--- src/rtl/blink_code_ctrl.sv ---
// rtl/blink_code_ctrl.sv - LED blink-code sequencer: N on pulses with off spacing, then a trailing gap
module blink_code_ctrl #(
  parameter int UNIT_CYCLES = 1000
) (
  input  logic       clk_i,
  input  logic       rst_i,
  input  logic       code_valid_i,
  output logic       code_ready_o,
  input  logic [3:0] code_pulses_i,
  input  logic [7:0] code_on_i,
  input  logic [7:0] code_off_i,
  input  logic [7:0] code_gap_i,
  input  logic       abort_i,
  output logic       led_o,
  output logic       busy_o,
  output logic       done_o
);

  localparam int PW = (UNIT_CYCLES > 1) ? $clog2(UNIT_CYCLES) : 1;
  localparam logic [PW-1:0] PRESC_MAX = PW'(UNIT_CYCLES - 1);

  localparam logic [1:0] S_IDLE = 2'd0;
  localparam logic [1:0] S_ON   = 2'd1;
  localparam logic [1:0] S_OFF  = 2'd2;
  localparam logic [1:0] S_GAP  = 2'd3;

  logic [1:0]    state_q, state_d;
  logic [3:0]    pulses_q, pulses_d;
  logic [7:0]    on_q, on_d;
  logic [7:0]    off_q, off_d;
  logic [7:0]    gap_q, gap_d;
  logic [PW-1:0] presc_q, presc_d;
  logic [7:0]    unit_q, unit_d;
  logic          done_q, done_d;

  logic [7:0]    cur_units;
  logic          phase_end;
  logic          accept;

  // A zero-length field would stall the unit compare, so it plays as one unit.
  function automatic logic [7:0] eff_units(input logic [7:0] u);
    return (u == 8'd0) ? 8'd1 : u;
  endfunction

  // Length of the phase currently playing and its final-clock detect.
  always_comb begin
    cur_units = gap_q;
    case (state_q)
      S_ON:    cur_units = on_q;
      S_OFF:   cur_units = off_q;
      default: cur_units = gap_q;
    endcase
    phase_end = (presc_q == PRESC_MAX) && (unit_q == cur_units - 8'd1);
    accept    = (state_q == S_IDLE) && code_valid_i && !abort_i;
  end

  // Sequencer next state: acceptance, abort, phase advance and timing counters.
  always_comb begin
    state_d  = state_q;
    pulses_d = pulses_q;
    on_d     = on_q;
    off_d    = off_q;
    gap_d    = gap_q;
    presc_d  = presc_q;
    unit_d   = unit_q;
    done_d   = 1'b0;
    if (state_q == S_IDLE) begin
      if (accept) begin
        pulses_d = code_pulses_i;
        on_d     = eff_units(code_on_i);
        off_d    = eff_units(code_off_i);
        gap_d    = eff_units(code_gap_i);
        presc_d  = '0;
        unit_d   = 8'd0;
        state_d  = (code_pulses_i != 4'd0) ? S_ON : S_GAP;
      end
    end else if (abort_i) begin
      state_d  = S_IDLE;
      pulses_d = 4'd0;
      presc_d  = '0;
      unit_d   = 8'd0;
    end else if (phase_end) begin
      presc_d = '0;
      unit_d  = 8'd0;
      case (state_q)
        S_ON:  state_d = (pulses_q > 4'd1) ? S_OFF : S_GAP;
        S_OFF: begin
          pulses_d = pulses_q - 4'd1;
          state_d  = S_ON;
        end
        default: begin
          state_d = S_IDLE;
          done_d  = 1'b1;
        end
      endcase
    end else if (presc_q == PRESC_MAX) begin
      presc_d = '0;
      unit_d  = unit_q + 8'd1;
    end else begin
      presc_d = presc_q + 1'b1;
    end
  end

  // State and counter registers, cleared asynchronously.
  always_ff @(posedge clk_i or posedge rst_i) begin
    if (rst_i) begin
      state_q  <= S_IDLE;
      pulses_q <= 4'd0;
      on_q     <= 8'd0;
      off_q    <= 8'd0;
      gap_q    <= 8'd0;
      presc_q  <= '0;
      unit_q   <= 8'd0;
      done_q   <= 1'b0;
    end else begin
      state_q  <= state_d;
      pulses_q <= pulses_d;
      on_q     <= on_d;
      off_q    <= off_d;
      gap_q    <= gap_d;
      presc_q  <= presc_d;
      unit_q   <= unit_d;
      done_q   <= done_d;
    end
  end

  // Outputs decode straight from state so reset drops the LED without a clock.
  always_comb begin
    code_ready_o = (state_q == S_IDLE);
    busy_o       = (state_q != S_IDLE);
    led_o        = (state_q == S_ON);
    done_o       = done_q;
  end

endmodule

--- config.mk ---
export PLATFORM = ihp-sg13g2
export DESIGN_NAME = blink_code_ctrl
export DESIGN_NICKNAME = d
export VERILOG_FILES = /design/src/rtl/blink_code_ctrl.sv
export SDC_FILE = /design/constraint.sdc
export NUM_CORES = 1
export LEC_CHECK = 0
export ABC_AREA = 1
export BUFFER_PORTS_ARGS = -buffer_cell sg13g2_buf_2
export CORE_MARGIN = 20
export CORE_UTILIZATION = 60
export CTS_CLUSTER_SIZE = 4
export DETAILED_ROUTE_END_ITERATION = 8
export PLACE_DENSITY_LB_ADDON = 0.05
export SYNTH_ARGS = -nofsm -noshare
export SYNTH_HDL_FRONTEND = slang
export SYNTH_SLANG_ARGS = --single-unit
--- constraint.sdc ---
create_clock -name clk_i -period 2.3 [get_ports clk_i]
set_input_delay 0.115 -clock clk_i [delete_from_list [all_inputs] [get_ports clk_i]]
set_output_delay 0.115 -clock clk_i [all_outputs]
set_load 0.05 [all_outputs]
======== After elaboration in Yosys (flattened, before gate mapping) ========
Cells that the tools add are included.
storage, ports and cells
  input port bits ......................... 32
  output and inout bits ................... 4
  logic and storage cells ................. 66
  register bits after elaboration ......... 49
cells by class
  magnitude comparators ................... 1
  mux-type cells .......................... 30
  eq/ne operators ......................... 5
  $add $sub $neg .......................... 4
  reductions and logical operators ........ 18
operators with widths
  operator                                                                          number
  8-bit two-way mux                                                                 8
  10-bit two-way mux                                                                5
  8-bit zero test                                                                   3
  4-bit two-way mux                                                                 5
  8-bit case mux with 2 select lines                                                1
  10-bit by 1-bit adder with 10-bit output (second input constant)                  1
  10-bit equality test (second input constant)                                      1
  2-bit two-way mux                                                                 5
  8-bit by 1-bit adder with 8-bit output (second input constant)                    1
  8-bit equality test                                                               1
  4-bit nonzero test                                                                2
  8-bit by 1-bit subtractor with 8-bit output (second input constant)               1
  2-bit AND reduction                                                               3
  3-bit nonzero test                                                                2
  1-bit two-way mux                                                                 5
  4-bit by 1-bit greater-than comparator with 1-bit output (second input constant)  1
  2-bit case mux with 2 select lines                                                1
  4-bit by 1-bit subtractor with 4-bit output (second input constant)               1
  1-bit logical AND                                                                 3
  3-bit AND reduction                                                               1
  2-bit by 1-bit equality test with 1-bit output (second input constant)            1
  2-bit equality test (second input constant)                                       1
  2-bit zero test                                                                   1
  2-bit by 1-bit inequality test with 1-bit output (second input constant)          1
  other kinds (3)                                                                   3

======== Depth between registers and ports, before layout ========
Gate-level depths: netlist of the first run.
  depth in word-level cells ............... 8
  mapped depth ............................ 21
  mapped depth without buffers ............ 20

======== Worst setup path after synthesis of the first run ========
OpenSTA, ideal clock, no wires.
  path type ............................... reg-to-reg
  from .................................... register state_q[0]
  to ...................................... register pulses_q[0]
  data required time ...................... 2.180 ns
  path slack .............................. 0.647 ns
  setup time .............................. 0.120 ns
  stages on the path, launching flop included .. 21
  buffers on the path ..................... 1
  period minus slack after synthesis ...... 1.653 ns
  data arrival time ....................... 1.533 ns
  cell sequence ........................... dfrbpq_1 buf_8 inv_4 nor2_2 nand2_1 nand2_1 nor2_2 nand2_1 nand2b_1 nand2_1 nand2_1 nand2_1 nand2_1 nor2_1 nand2_1 nor2_1 nand3_1 nand2_2 nand3_1 nand2_1 nand2_1
between the ends
  cells in the longest elaborated chain, start to end .. 7
  elaborated cells on any way between the ends .. 14
  classes of those cells .................. add/sub: 1; eq/ne: 4; mux: 2; reduce/logical: 7
ends and longest elaborated chain
  what                                            RTL line  RTL
  start: declaration                              27        logic [1:0] state_q, state_d;
  start signal: assignment                        116       state_q <= state_d;
  2-bit by 1-bit equality test with 1-bit output  -
  named net led_o                                 14        output logic led_o,
  8-bit case mux with 2 select lines              48        case (state_q)
  8-bit by 1-bit subtractor with 8-bit output     53        phase_end = (presc_q == PRESC_MAX) && (unit_q == cur_units - 8'd1);
  8-bit equality test                             53
  1-bit logical AND                               53
  3-bit nonzero test (no line)                    -
  3-bit AND reduction (no line)                   -
  end signal: assignment                          117       pulses_q <= pulses_d;
  end: declaration                                28        logic [3:0] pulses_q, pulses_d;
The timed path passes the listed nets, and every way through them passes these cells.
A chain may end at the register's enable or synchronous reset.

======== Worst setup path in the final report of the first run ========
  from .................................... register state_q[0]
  to ...................................... register pulses_q[1]
between the ends
  cells in the longest elaborated chain, start to end .. 7
  elaborated cells on any way between the ends .. 14
  classes of those cells .................. add/sub: 1; eq/ne: 4; mux: 2; reduce/logical: 7
ends and longest elaborated chain
  what                                                                                   RTL line
  2-bit equality test or 2-bit by 1-bit equality test with 1-bit output (tied branches)  48, 85
  8-bit case mux with 2 select lines                                                     48
  8-bit by 1-bit subtractor with 8-bit output                                            53
  8-bit equality test                                                                    53
  1-bit logical AND                                                                      53
  3-bit nonzero test (no line)                                                           -
  3-bit AND reduction (no line)                                                          -
Several ways; a longest one is shown, not always the timed one.

==> impl_results.md, run 1 <==
- Initial antenna violation count: 0
- CP arrival: 2140 ps
- # IOs: 36
- R2R Setup Slk: 280 ps
- Final WL: 8454 um
- DRT iter0 DRCs: roughly 130
- Status: complete, no violations
- Mean area per synthesized cell: 14.27 um^2
- CP endpoint kind: register
- Post-DP Area: 0.005338 mm^2
- Worst r2r src: state_q[0]
- FF-to-FF End: pulses_q[1]
- Hold Fails Final Rpt: 0
- Max Slew Vio Count: 0
- Reg power frac: between 50% and 60%
- Antenna diode instance count: 0
- Switching pwr: 1088 uW
- Worst VDD drop: 8.271 mV
- Static leakage: 0.1695 uW
- DRT Pass-1 Iters: 4
- I/O Buffers: 35
- Cell area after layout: between 0.005 and 0.006 mm^2
- DRC: 0
- WL/cell: about 20 um
- Pins over their fanout limit: 0
- Final HPWL DP: approximately 6800 um
- RD Place Congestion: 0.5215
- Clock power share: 10.6%
- Largest stage delay, worst path: 250 ps
- Root buffer cell: buf_4
- Area Growth Syn to Fin: 10.75%
- Largest net degree at the start of global routing: 9
- Post-Syn Nets: roughly 380
- H-tree Lvls: 3
- TritonCTS clock tree: built
- Crit path launch type: register
- Clock transition at the registers of the reported paths: 50 ps
- Via-to-Cell Ratio: 5.742
- Yosys reg bits: ~50
- GRT Total Usage: 6.971%
- Tmin final: 2018 ps
- Slew headroom: 87.87%
- Hold slack: between 50 and 60 ps
- Num tapcells: 0
- Power Density: between 500 and 600 mW/mm^2
- HP Class: primary input to register
- Starting density of the core: 63.15%
- RSZ-0062 raised after global routing: false
- Die width: ~130 um
- Final period util: 87.73%
- Remaining Overflow, GRT: 0
- Cell Chain, Critical Path: buf_1 > xnor2_1 > nand2_1 > nand2_1 > nor2_1 > nand3_1 > buf_1 > nand3_1 > nand2_1 > nor2_1 > nand2_1 > nor2_1 > nand3_1 > nand2_2 > nand3_1 > nand2_1 > nand2_1
- Crit path kind: register to register
- Vias in the first global route: 2,361
- Synthesized area: 0.004981 mm^2
- F_max: 0.4956 GHz
- Clock latency on the worst-skew pair: 230 ps
- Antenna viol nets, final: 0
- Global-route wire length before repair: 13,760 um
- CP max stage cell: dfrbpq_2
- Count of different cell masters after synthesis: 28
- Switching share of power: 33.21%
- CTS Hold Buffers Added: 0
- Hold Path Cell Cnt: 3
- Worst Hold Launch: code_off_i[0]
- Most frequent CP cell: nand2_1
- Longest Clk Path Bufs: 2
- Final #Nets: between 400 and 500
- Sequential area share after synthesis: 48.20%
- Power Internal: roughly 2200 uW
- Reg2reg path depth: 17
- Post-synthesis cell count: 349
- CP required: 2420 ps
- Hold EP: off_q[0]
- Finish-stage setup viols: 0
- Fraction of layout cells with a size suffix above 1: 15.82%
- TNS Setup: 0 ps
- Core area: 0.007887 mm^2
- Clk_skew: between 9 and 10 ps
- Cts bufs inserted: 9
- Full die area: roughly 0.017 mm^2
- Clock sinks: 49
- Total number of vias: 2,360
- Worst-path fanout max: 6
- Combinational power share: 37.2%
- Site Rows: 23
- Slew @ Worst Pin: 304.3 ps
- Die Y-Extent: 131.1 um
- MaxCap Viol Count: 0
- Ys Warns: 1
## metal layers
layer	vias up	part of all wire [%]	track usage, %	routed length (um)
Metal1	1294	-	-	-
Metal2	1040	53	17.36	4481
Metal3	26	45	11.29	3846
Metal4	0	1.5	0	126
Metal5	-	0	0	0
## how the worst max path moves through the flow
stage,startpoint,to,slack (ps),cells past startpoint
after detailed placement,state_q[0],pulses_q[1],260,16
after CTS,state_q[0],pulses_q[1],250,16
after global placement,state_q[0],pulses_q[0],350,16
after global routing,state_q[0],pulses_q[1],60,16
after floorplan,state_q[0],pulses_q[0],650,20
final,state_q[0],pulses_q[1],280,17
## metrics by stage
stage	total power, uW	util [%]	setup WS (ps)	std cells
finish	3276	69.93	282.1	411
global route	3489	69.93	64.01	411
detailed placement	2923	67.68	263.7	394
CTS	3265	69.82	251.2	410
floorplan	2657	-	646.6	349
global placement	2897	67.68	346.2	394
## critical path, delay by kind of cell (launching register included)
| family | cells | cell delay [ps] |
|---|---|---|
| flip-flops | 1 | 250 |
| buffers and inverters | 2 | 250 |
| AND/OR/NAND/NOR | 14 | 1270 |
| XOR/XNOR | 1 | 130 |
## cells in the mapped netlist
cell / n / area [um^2]
nand2_1: 73 / 529.8
dfrbpq_1: 49 / 2400
inv_1: 45 / 244.9
nor2_1: 34 / 246.8
o21ai_1: 27 / 244.9
nor3_1: 19 / 172.4
nor2b_1: 13 / 117.9
nand3_1: 12 / 108.9
nand4_1: 12 / 130.6
a21oi_1: 9 / 81.65
mux2_1: 9 / 163.3
nor2_2: 9 / 97.98
nand2_2: 6 / 65.32
buf_1: 5 / 36.29
nor4_1: 5 / 54.43
nand2b_1: 4 / 36.29
a221oi_1: 2 / 29.03
a22oi_1: 2 / 21.70
buf_8: 2 / 47.17
inv_2: 2 / 14.52
xnor2_1: 2 / 29.03
xor2_1: 2 / 29.03
a21o_1: 1 / 12.70
and3_1: 1 / 12.70
inv_4: 1 / 10.89
nor2b_2: 1 / 12.70
nor3_2: 1 / 16.33
or3_1: 1 / 12.70
## state kept, by name (all words and copies together), names as in the netlist
register,flops
pulses_q,4
on_q,8
unit_q,8
state_q,2
done_o,1
gap_q,8
off_q,8
presc_q,10
## power groups by stage
stage | combinational [uW] | clock, uW | sequential, uW
3_3_place_gp | 1170 | 0 | 1720
6_report | 1220 | 347 | 1710
4_1_cts | 1200 | 354 | 1710
5_1_grt | 1370 | 387 | 1740
2_1_floorplan | 1000 | 0 | 1660
3_5_place_dp | 1200 | 0 | 1720
## area by class of cell
class | count | area (um^2)
multi-input combinational | 245 | 2226
clock inverter | 7 | 38.10
timing repair buffer | 53 | 448.2
sequential | 49 | 2402
inverter | 48 | 270.3
clock buffer | 9 | 130.6
fill | 405 | 2371
## layout by cell type, fill, tap and decap left out, types with 2 or more instances in the layout
cell      synthesis  layout
a21oi_1           9       9
a221oi_1          2       2
nor2b_1          13      13
nand3_1          12      12
buf_2             0      35
xor2_1            2       2
a22oi_1           2       2
nand4_1          12      12
dfrbpq_1         49      48
inv_1            45      52
buf_4             0       9
xnor2_1           2       2
mux2_1            9       9
nor3_1           19      19
nor4_1            5       5
nand2_2           6       6
nor2_2            9       9
buf_1             5      18
nand2_1          73      73
nand2b_1          4       4
o21ai_1          27      27
inv_2             2       2
nor2_1           34      34
## cells by family after synthesis
family | share of synthesized area (%)
mux | 3.279
simple gates | 32.42
buf+inv | 7.104
xor+xnor | 1.166
flops | 48.20
compound gates | 7.831
## what timing repair did
item                       CTS  global route
setup endpoints to repair    0             1
setup buffers                0             1
gates resized for setup      0             1
No activity file was read; power rests on OpenSTA's default activity.
==> run 2, diff against run 1 <==
--- a/config.mk
+++ b/config.mk
@@ -8,7 +8,7 @@
 export ABC_AREA = 1
 export BUFFER_PORTS_ARGS = -buffer_cell sg13g2_buf_2
 export CORE_MARGIN = 20
-export CORE_UTILIZATION = 60
+export CORE_UTILIZATION = 58
 export CTS_CLUSTER_SIZE = 4
 export DETAILED_ROUTE_END_ITERATION = 8
 export PLACE_DENSITY_LB_ADDON = 0.05
==> constraint.sdc (replaced) <==
create_clock -name clk_i -period 2.1 [get_ports clk_i]
set_input_delay 0.105 -clock clk_i [delete_from_list [all_inputs] [get_ports clk_i]]
set_output_delay 0.105 -clock clk_i [all_outputs]
set_load 0.05 [all_outputs]
==> run 2 against run 1 <==
Global-route usage barely moved. Via count increased by 2.3%. Worst setup slack lost 110 ps. Highest routed layer unchanged. Sequential cell count is the same. Non-clock buffer count increased by 3. Clock power rose by 9.5%. Sequential share of layout area down 0.15 points. Clock skew rose by 4.3 ps. Utilization down 0.80 points. Die area up 2.4%. Sequential power increased by 9.9%. Routed wire length up 2.7%.
==> impl_results.md, run 2 (synthesized netlist as in run 1, its figures left out) <==
- Status: complete, no violations (unchanged)
- Largest net degree at the start of global routing: 9 (unchanged)
- Via-to-Cell Ratio: 5.831 (was 5.742)
- Area Growth Syn to Fin: 11.22% (was 10.75%)
- Clock sinks: 49 (unchanged)
- Filler Cells Inserted: 393 (was 405)
- Crit path launch type: register (unchanged)
- Antenna diode instance count: 0 (unchanged)
- Final WL: 8684 um (was 8454 um)
- Metal4 WL post-DR: 238 um (was 126 um)
- Pins over their fanout limit: 0 (unchanged)
- Cell area after layout: 0.005539 mm^2 (was 0.005516 mm^2)
- Longest Clk Path Bufs: 2 (unchanged)
- CP arrival: 2040 ps (was 2140 ps)
- Die Y-Extent: 132.7 um (was 131.1 um)
- Site Rows: 23 (unchanged)
- Worst VDD drop: 8.613 mV (was 8.271 mV)
- Finish-stage setup viols: 0 (unchanged)
- Fraction of layout cells with a size suffix above 1: 15.94% (was 15.82%)
- Most frequent cells in the layout: nand2_1 (73), inv_1 (52), dfrbpq_1 (47) (was nand2_1 (73), inv_1 (52), dfrbpq_1 (48))
- RD Place Congestion: 0.5083 (was 0.5215)
- Most common cell after layout, fill and taps aside: nand2_1 (unchanged)
- CP Depth: 17 (unchanged)
- Cell Chain, Critical Path: inv_4 > nand2_2 > nor2b_1 > nor2_1 > nand2_1 > nor2_1 > nand3_1 > nor2_2 > nand3_1 > nand2_1 > nor2_1 > nor2_1 > nand3_1 > nand2_2 > nand3_1 > nand2_1 > nand2_1 (was buf_1 > xnor2_1 > nand2_1 > nand2_1 > nor2_1 > nand3_1 > buf_1 > nand3_1 > nand2_1 > nor2_1 > nand2_1 > nor2_1 > nand3_1 > nand2_2 > nand3_1 > nand2_1 > nand2_1)
- H-tree Lvls: 3 (unchanged)
- Global-route wire length before repair: 14,040 um (was 13,760 um)
- Cts bufs inserted: 9 (unchanged)
- F_max: 0.5193 GHz (was 0.4956 GHz)
- MaxCap Viol Count: 0 (unchanged)
- Crit path kind: register to register (unchanged)
- I/O Buffers: 35 (unchanged)
- CP max stage cell: dfrbpq_2 (unchanged)
- Worst-path fanout max: 7 (was 6)
- Die width: 132.7 um (was 131.1 um)
- DRT iter0 DRCs: 145 (was 125)
- Setup WS pre-CTS: 155.8 ps (was 263.7 ps)
- GRT Total Usage: 7.018% (was 6.971%)
- Core area: 0.008012 mm^2 (was 0.007887 mm^2)
- CP top delay family: simple AND/OR/NAND/NOR gates (unchanged)
- Static leakage: 0.1806 uW (was 0.1695 uW)
- CTS Hold Buffers Added: 0 (unchanged)
- Metal3 wire len: 3795 um (was 3846 um)
- Final HPWL DP: 6920 um (was 6773 um)
- Metal2 GRT Util: 17.81% (was 17.36%)
- Reg area: 0.002404 mm^2 (was 0.002402 mm^2)
- Antenna viol nets, final: 0 (unchanged)
- CP endpoint kind: register (unchanged)
- Slew headroom: 87.39% (was 87.87%)
- Final period util: 91.69% (was 87.73%)
- Area taken by multi-input logic gates: 0.002226 mm^2 (unchanged)
- Initial antenna violation count: 0 (unchanged)
- HP Class: primary input to register (unchanged)
- Slew @ Worst Pin: 316.2 ps (was 304.3 ps)
- Num tapcells: 0 (unchanged)
- CP required: 2210 ps (was 2420 ps)
- TritonCTS clock tree: built (unchanged)
- Top reg by flops: presc_q (unchanged)
- Fin util: 69.14% (was 69.93%)
- DRT Pass-1 Iters: 4 (unchanged)
- Tmin final: 1926 ps (was 2018 ps)
- Vias in the first global route: 2,379 (was 2,361)
- Total number of vias: 2,414 (was 2,360)
- Max reg flops: 10 (unchanged)
- Final #Nets: 441 (was 438)
- Hold slack: 58.71 ps (was 57.06 ps)
- Clock latency on the worst-skew pair: 230 ps (about the same)
- Metal3 Track Usage GR: 10.97% (was 11.29%)
- Grt peak-use layer: Metal2 (unchanged)
- # IOs: 36 (unchanged)
- Wl on Metal2: 4651 um (was 4481 um)
- Buf/Inv on CP: 1 (was 2)
- Power Density: 651.6 mW/mm^2 (was 594.0 mW/mm^2)
- Root buffer cell: buf_4 (unchanged)
- DRC: 0 (unchanged)
- Setup ws final: 174.5 ps (was 282.1 ps)
- Max Slew Vio Count: 0 (unchanged)
- Largest stage delay, worst path: 250 ps (about the same)
- TNS Setup: 0 ps (unchanged)
- WL/cell: 20.98 um (was 20.57 um)
- Starting density of the core: 62.16% (was 63.15%)
- Metal4 Resource Use GR: 0.1607% (was 0%)
- Hold Path Cell Cnt: 3 (unchanged)
- Clock transition at the registers of the reported paths: 50 ps (about the same)
- Post-DP Area: 0.005345 mm^2 (was 0.005338 mm^2)
- Clk_skew: 13.80 ps (was 9.464 ps)
- R2R Setup Slk: 170 ps (was 280 ps)
- Full die area: 0.01760 mm^2 (was 0.01719 mm^2)
- Remaining Overflow, GRT: 0 (unchanged)
- Hold Fails Final Rpt: 0 (unchanged)
- Reg2reg path depth: 17 (unchanged)
==> run 2: cell count changes in the layout (fill, tap and decap cells not counted), sizes merged <==
cell  change
buf       +3
==> run 2: metal layers <==
| layer | part of all wire, % | vias up |
|---|---|---|
| Metal5 | 0 | - |
| Metal4 | 2.7 | 0 |
| Metal3 | 44 | 54 |
| Metal2 | 54 | 1058 |
| Metal1 | - | 1302 |
==> run 2: worst reg2reg max path: cells and delay by family, from the launching register on <==
family | cells | stage delay, ps
AND/OR/NAND/NOR | 16 | 1500
flip-flops | 1 | 250
buffers and inverters | 1 | 50
==> run 2: path summary, 6_finish.rpt <==
check                              start           to
hold reg to reg                  on_q[2]      on_q[2]
setup reg to reg              state_q[0]  pulses_q[3]
min in group asynchronous          rst_i     off_q[2]
max in group asynchronous          rst_i   presc_q[9]
hold / removal             code_off_i[0]     off_q[0]
setup / recovery              state_q[0]  pulses_q[3]
==> run 2: cell type report <==
type                            count  share of cell area [%]
Sequential cell                    49                   43.40
Multi-Input combinational cell    245                   40.19
Timing Repair Buffer               56                   8.483
Inverter                           48                   4.880
Clock buffer                        9                   2.358
Clock inverter                      7                  0.6878
==> run 2: through the flow <==
| step | power (uW) | instances |
|---|---|---|
| after floorplan | 2910 | 349 |
| after global placement | 3180 | 395 |
| after detailed placement | 3206 | 395 |
| after CTS | 3597 | 411 |
| after global routing | 3836 | 414 |
| final | 3609 | 414 |
==> run 2: timing repair <==
action | in CTS | in global routing
resized for setup | 0 | 2
endpoints found under the setup margin | 0 | 13
setup buffers | 0 | 3
==> run 2: power by group <==
group | total (uW) | switching, uW | internal, uW
logic | 1350 | 828 | 520
registers | 1880 | 169 | 1710
clock network | 380 | 212 | 168
total | 3610 | 1210 | 2400
==> run 3, diff against run 2 <==
==> constraint.sdc (replaced) <==
create_clock -name clk_i -period 1.95 [get_ports clk_i]
set_input_delay 0.0975 -clock clk_i [delete_from_list [all_inputs] [get_ports clk_i]]
set_output_delay 0.0975 -clock clk_i [all_outputs]
set_load 0.05 [all_outputs]
==> run 3 against run 2 <==
Die area unchanged. Sequential power is 7% higher. Combinational power up 15%. Fmax increased by 5.5%. Worst hold slack lost 12 ps. Non-clock buffer count up 14. Register-to-register slack got worse by 50 ps. Critical endpoint unchanged. Cell area up 2.3%. First-iteration DRC count is 4.8% higher. Sequential cell count unchanged. Highest routed layer unchanged.
==> impl_results.md, run 3 (synthesized netlist as in run 1, its figures left out) <==
- Power Density: 701.2 mW/mm^2 (was 651.6 mW/mm^2)
- Antenna viol nets, final: 0 (unchanged)
- Combinational power share: 39.0% (was 37.4%)
- CP required: 2070 ps (was 2210 ps)
- Clock transition at the registers of the reported paths: 50 ps (about the same)
- Num tapcells: 0 (unchanged)
- Crit path kind: register to register (unchanged)
- Die Y-Extent: 132.7 um (unchanged)
- Clock sinks: 49 (unchanged)
- Worst r2r src: state_q[0] (unchanged)
- Core area: 0.008012 mm^2 (unchanged)
- Hold EP: off_q[4] (was off_q[0])
- Antenna diode instance count: 0 (unchanged)
- H-tree Lvls: 3 (unchanged)
- Finish-stage setup viols: 0 (unchanged)
- CTS Hold Buffers Added: 0 (unchanged)
- F_max: 0.5479 GHz (was 0.5193 GHz)
- Root buffer cell: buf_4 (unchanged)
- Power Internal: 2660 uW (was 2400 uW)
- Switching pwr: 1312 uW (was 1209 uW)
- DRT iter0 DRCs: 152 (was 145)
- CP endpoint kind: register (unchanged)
- CP arrival: 1950 ps (was 2040 ps)
- Most common cell after layout, fill and taps aside: nand2_1 (unchanged)
- Slew @ Worst Pin: 278.2 ps (was 316.2 ps)
- Status: complete, no violations (unchanged)
- Vias in the first global route: 2,377 (was 2,379)
- Total Power: 3972 uW (was 3609 uW)
- I/O Buffers: 35 (unchanged)
- Final HPWL DP: 6914 um (was 6920 um)
- # IOs: 36 (unchanged)
- Top reg by flops: presc_q (unchanged)
- Starting density of the core: 62.16% (unchanged)
- Hold slack: 46.98 ps (was 58.71 ps)
- Final WL: 8700 um (was 8684 um)
- Clock latency on the worst-skew pair: 230 ps (about the same)
- TritonCTS clock tree: built (unchanged)
- WL/cell: 20.33 um (was 20.98 um)
- Most frequent cells in the layout: nand2_1 (72), inv_1 (52), dfrbpq_1 (47) (was nand2_1 (73), inv_1 (52), dfrbpq_1 (47))
- Setup ws final: 124.8 ps (was 174.5 ps)
- Fraction of layout cells with a size suffix above 1: 16.59% (was 15.94%)
- Setup WS pre-CTS: 18.27 ps (was 155.8 ps)
- Clk_skew: 5.791 ps (was 13.80 ps)
- CP max stage cell: dfrbpq_2 (unchanged)
- Worst-path fanout max: 7 (unchanged)
- Dpl cells: 396 (was 395)
- Total number of vias: 2,407 (was 2,414)
- Clock power share: 10.1% (was 10.5%)
- Remaining Overflow, GRT: 0 (unchanged)
- Area Growth Syn to Fin: 13.73% (was 11.22%)
- Longest Clk Path Bufs: 2 (unchanged)
- CP top delay family: simple AND/OR/NAND/NOR gates (unchanged)
- Hold Fails Final Rpt: 0 (unchanged)
- Crit path launch type: register (unchanged)
- Initial antenna violation count: 0 (unchanged)
- Buf/Inv on CP: 4 (was 1)
- Die width: 132.7 um (unchanged)
- DRT Pass-1 Iters: 4 (unchanged)
- Largest net degree at the start of global routing: 9 (unchanged)
- Final #Nets: 455 (was 441)
- Layout Cells excl Fill: 428 (was 414)
- Slew headroom: 88.91% (was 87.39%)
- Final period util: 93.60% (was 91.69%)
- FF-to-FF End: pulses_q[3] (unchanged)
- Hold Path Cell Cnt: 3 (unchanged)
- Via-to-Cell Ratio: 5.624 (was 5.831)
- R2R Setup Slk: 120 ps (was 170 ps)
- Worst Hold Launch: code_off_i[4] (was code_off_i[0])
- Reg power frac: 50.9% (was 52.1%)
- Most frequent CP cell: nand2_1
- Largest stage delay, worst path: 240 ps (was 250 ps)
- Site Rows: 23 (unchanged)
- Worst VDD drop: 5.617 mV (was 8.613 mV)
- Global-route wire length before repair: 13,980 um (was 14,040 um)
- Full die area: 0.01760 mm^2 (unchanged)
- GRT Total Usage: 7.093% (was 7.018%)
- Pins over their fanout limit: 0 (unchanged)
- HP Class: primary input to register (unchanged)
- Max reg flops: 10 (unchanged)
- MaxCap Viol Count: 0 (unchanged)
- Static leakage: 0.1735 uW (was 0.1806 uW)
- Reg2reg path depth: 20 (was 17)
- DRC: 0 (unchanged)
- Cell Chain, Critical Path: inv_4 > nand2_2 > nand2_2 > nor2b_1 > nor2_2 > nand3_1 > buf_1 > buf_1 > nand3_1 > nand2_1 > nand2_1 > nor2_1 > nand2_1 > nor2_1 > nand3_1 > nand2_2 > nand3_1 > buf_4 > nand2_1 > nand2_1 (was inv_4 > nand2_2 > nor2b_1 > nor2_1 > nand2_1 > nor2_1 > nand3_1 > nor2_2 > nand3_1 > nand2_1 > nor2_1 > nor2_1 > nand3_1 > nand2_2 > nand3_1 > nand2_1 > nand2_1)
- Max Slew Vio Count: 0 (unchanged)
- Switching share of power: 33.02% (was 33.49%)
- RD Place Congestion: 0.5037 (was 0.5083)
- Cts bufs inserted: 9 (unchanged)
- Tmin final: 1825 ps (was 1926 ps)
-- run 3: cell count changes in the layout (fill, tap and decap cells not counted), sizes merged --
cell / previous run / this run
buf: 65 / 79
-- run 3: routing by layer --
metal	share of wire [%]	routed length, um	GRT usage [%]	up-vias
Metal1	-	-	-	1321
Metal2	54	4665	17.55	1055
Metal3	44	3860	11.45	31
Metal4	2.0	174	0.1339	0
Metal5	0	0	0	-
-- run 3: worst max path at each step --
stage | cells past startpoint | endpoint | from | slack (ps)
2_1_floorplan | 20 | pulses_q[0] | state_q[0] | 300
3_3_place_gp | 17 | pulses_q[0] | state_q[1] | 80
3_5_place_dp | 17 | pulses_q[3] | state_q[1] | 20
4_1_cts | 17 | pulses_q[1] | state_q[1] | 10
5_1_grt | 20 | pulses_q[3] | state_q[0] | -50
6_report | 20 | pulses_q[3] | state_q[0] | 120
-- run 3: metrics by stage --
| stage | utilization (%) | area [um^2] | setup TNS (ps) |
|---|---|---|---|
| floorplan | - | 4981 | 0 |
| global placement | 66.80 | 5352 | 0 |
| detailed placement | 66.80 | 5352 | 0 |
| CTS | 68.91 | 5521 | 0 |
| global route | 70.70 | 5665 | -283.4 |
| finish | 70.70 | 5665 | 0 |
-- run 3: cell type report --
cell class / instances / area, um^2
Sequential cell: 49 / 2404
Fill cell: 388 / 2348
Multi-Input combinational cell: 245 / 2241
Timing Repair Buffer: 70 / 580.6
Inverter: 48 / 270.3
Clock buffer: 9 / 130.6
Clock inverter: 7 / 38.10
-- run 3: repair_timing --
action,in CTS,in global routing
setup endpoints to repair,0,15
gates resized for setup,0,6
setup buffers,0,16
-- run 3: worst reg2reg max path: cells and delay by family (launching register included) --
family        cells  stage delay [ps]
simple gates     16             1140
buf+inv           4              310
flops             1              240
-- run 3: power by group through the flow --
stage                     registers, uW  clock network (uW)  logic [uW]
final                              2020                 401        1550
after floorplan                    1950                   0        1180
after global routing               2050                 446        1740
after global placement             2050                   0        1380
after detailed placement           2050                   0        1400
after CTS                          2030                 409        1400
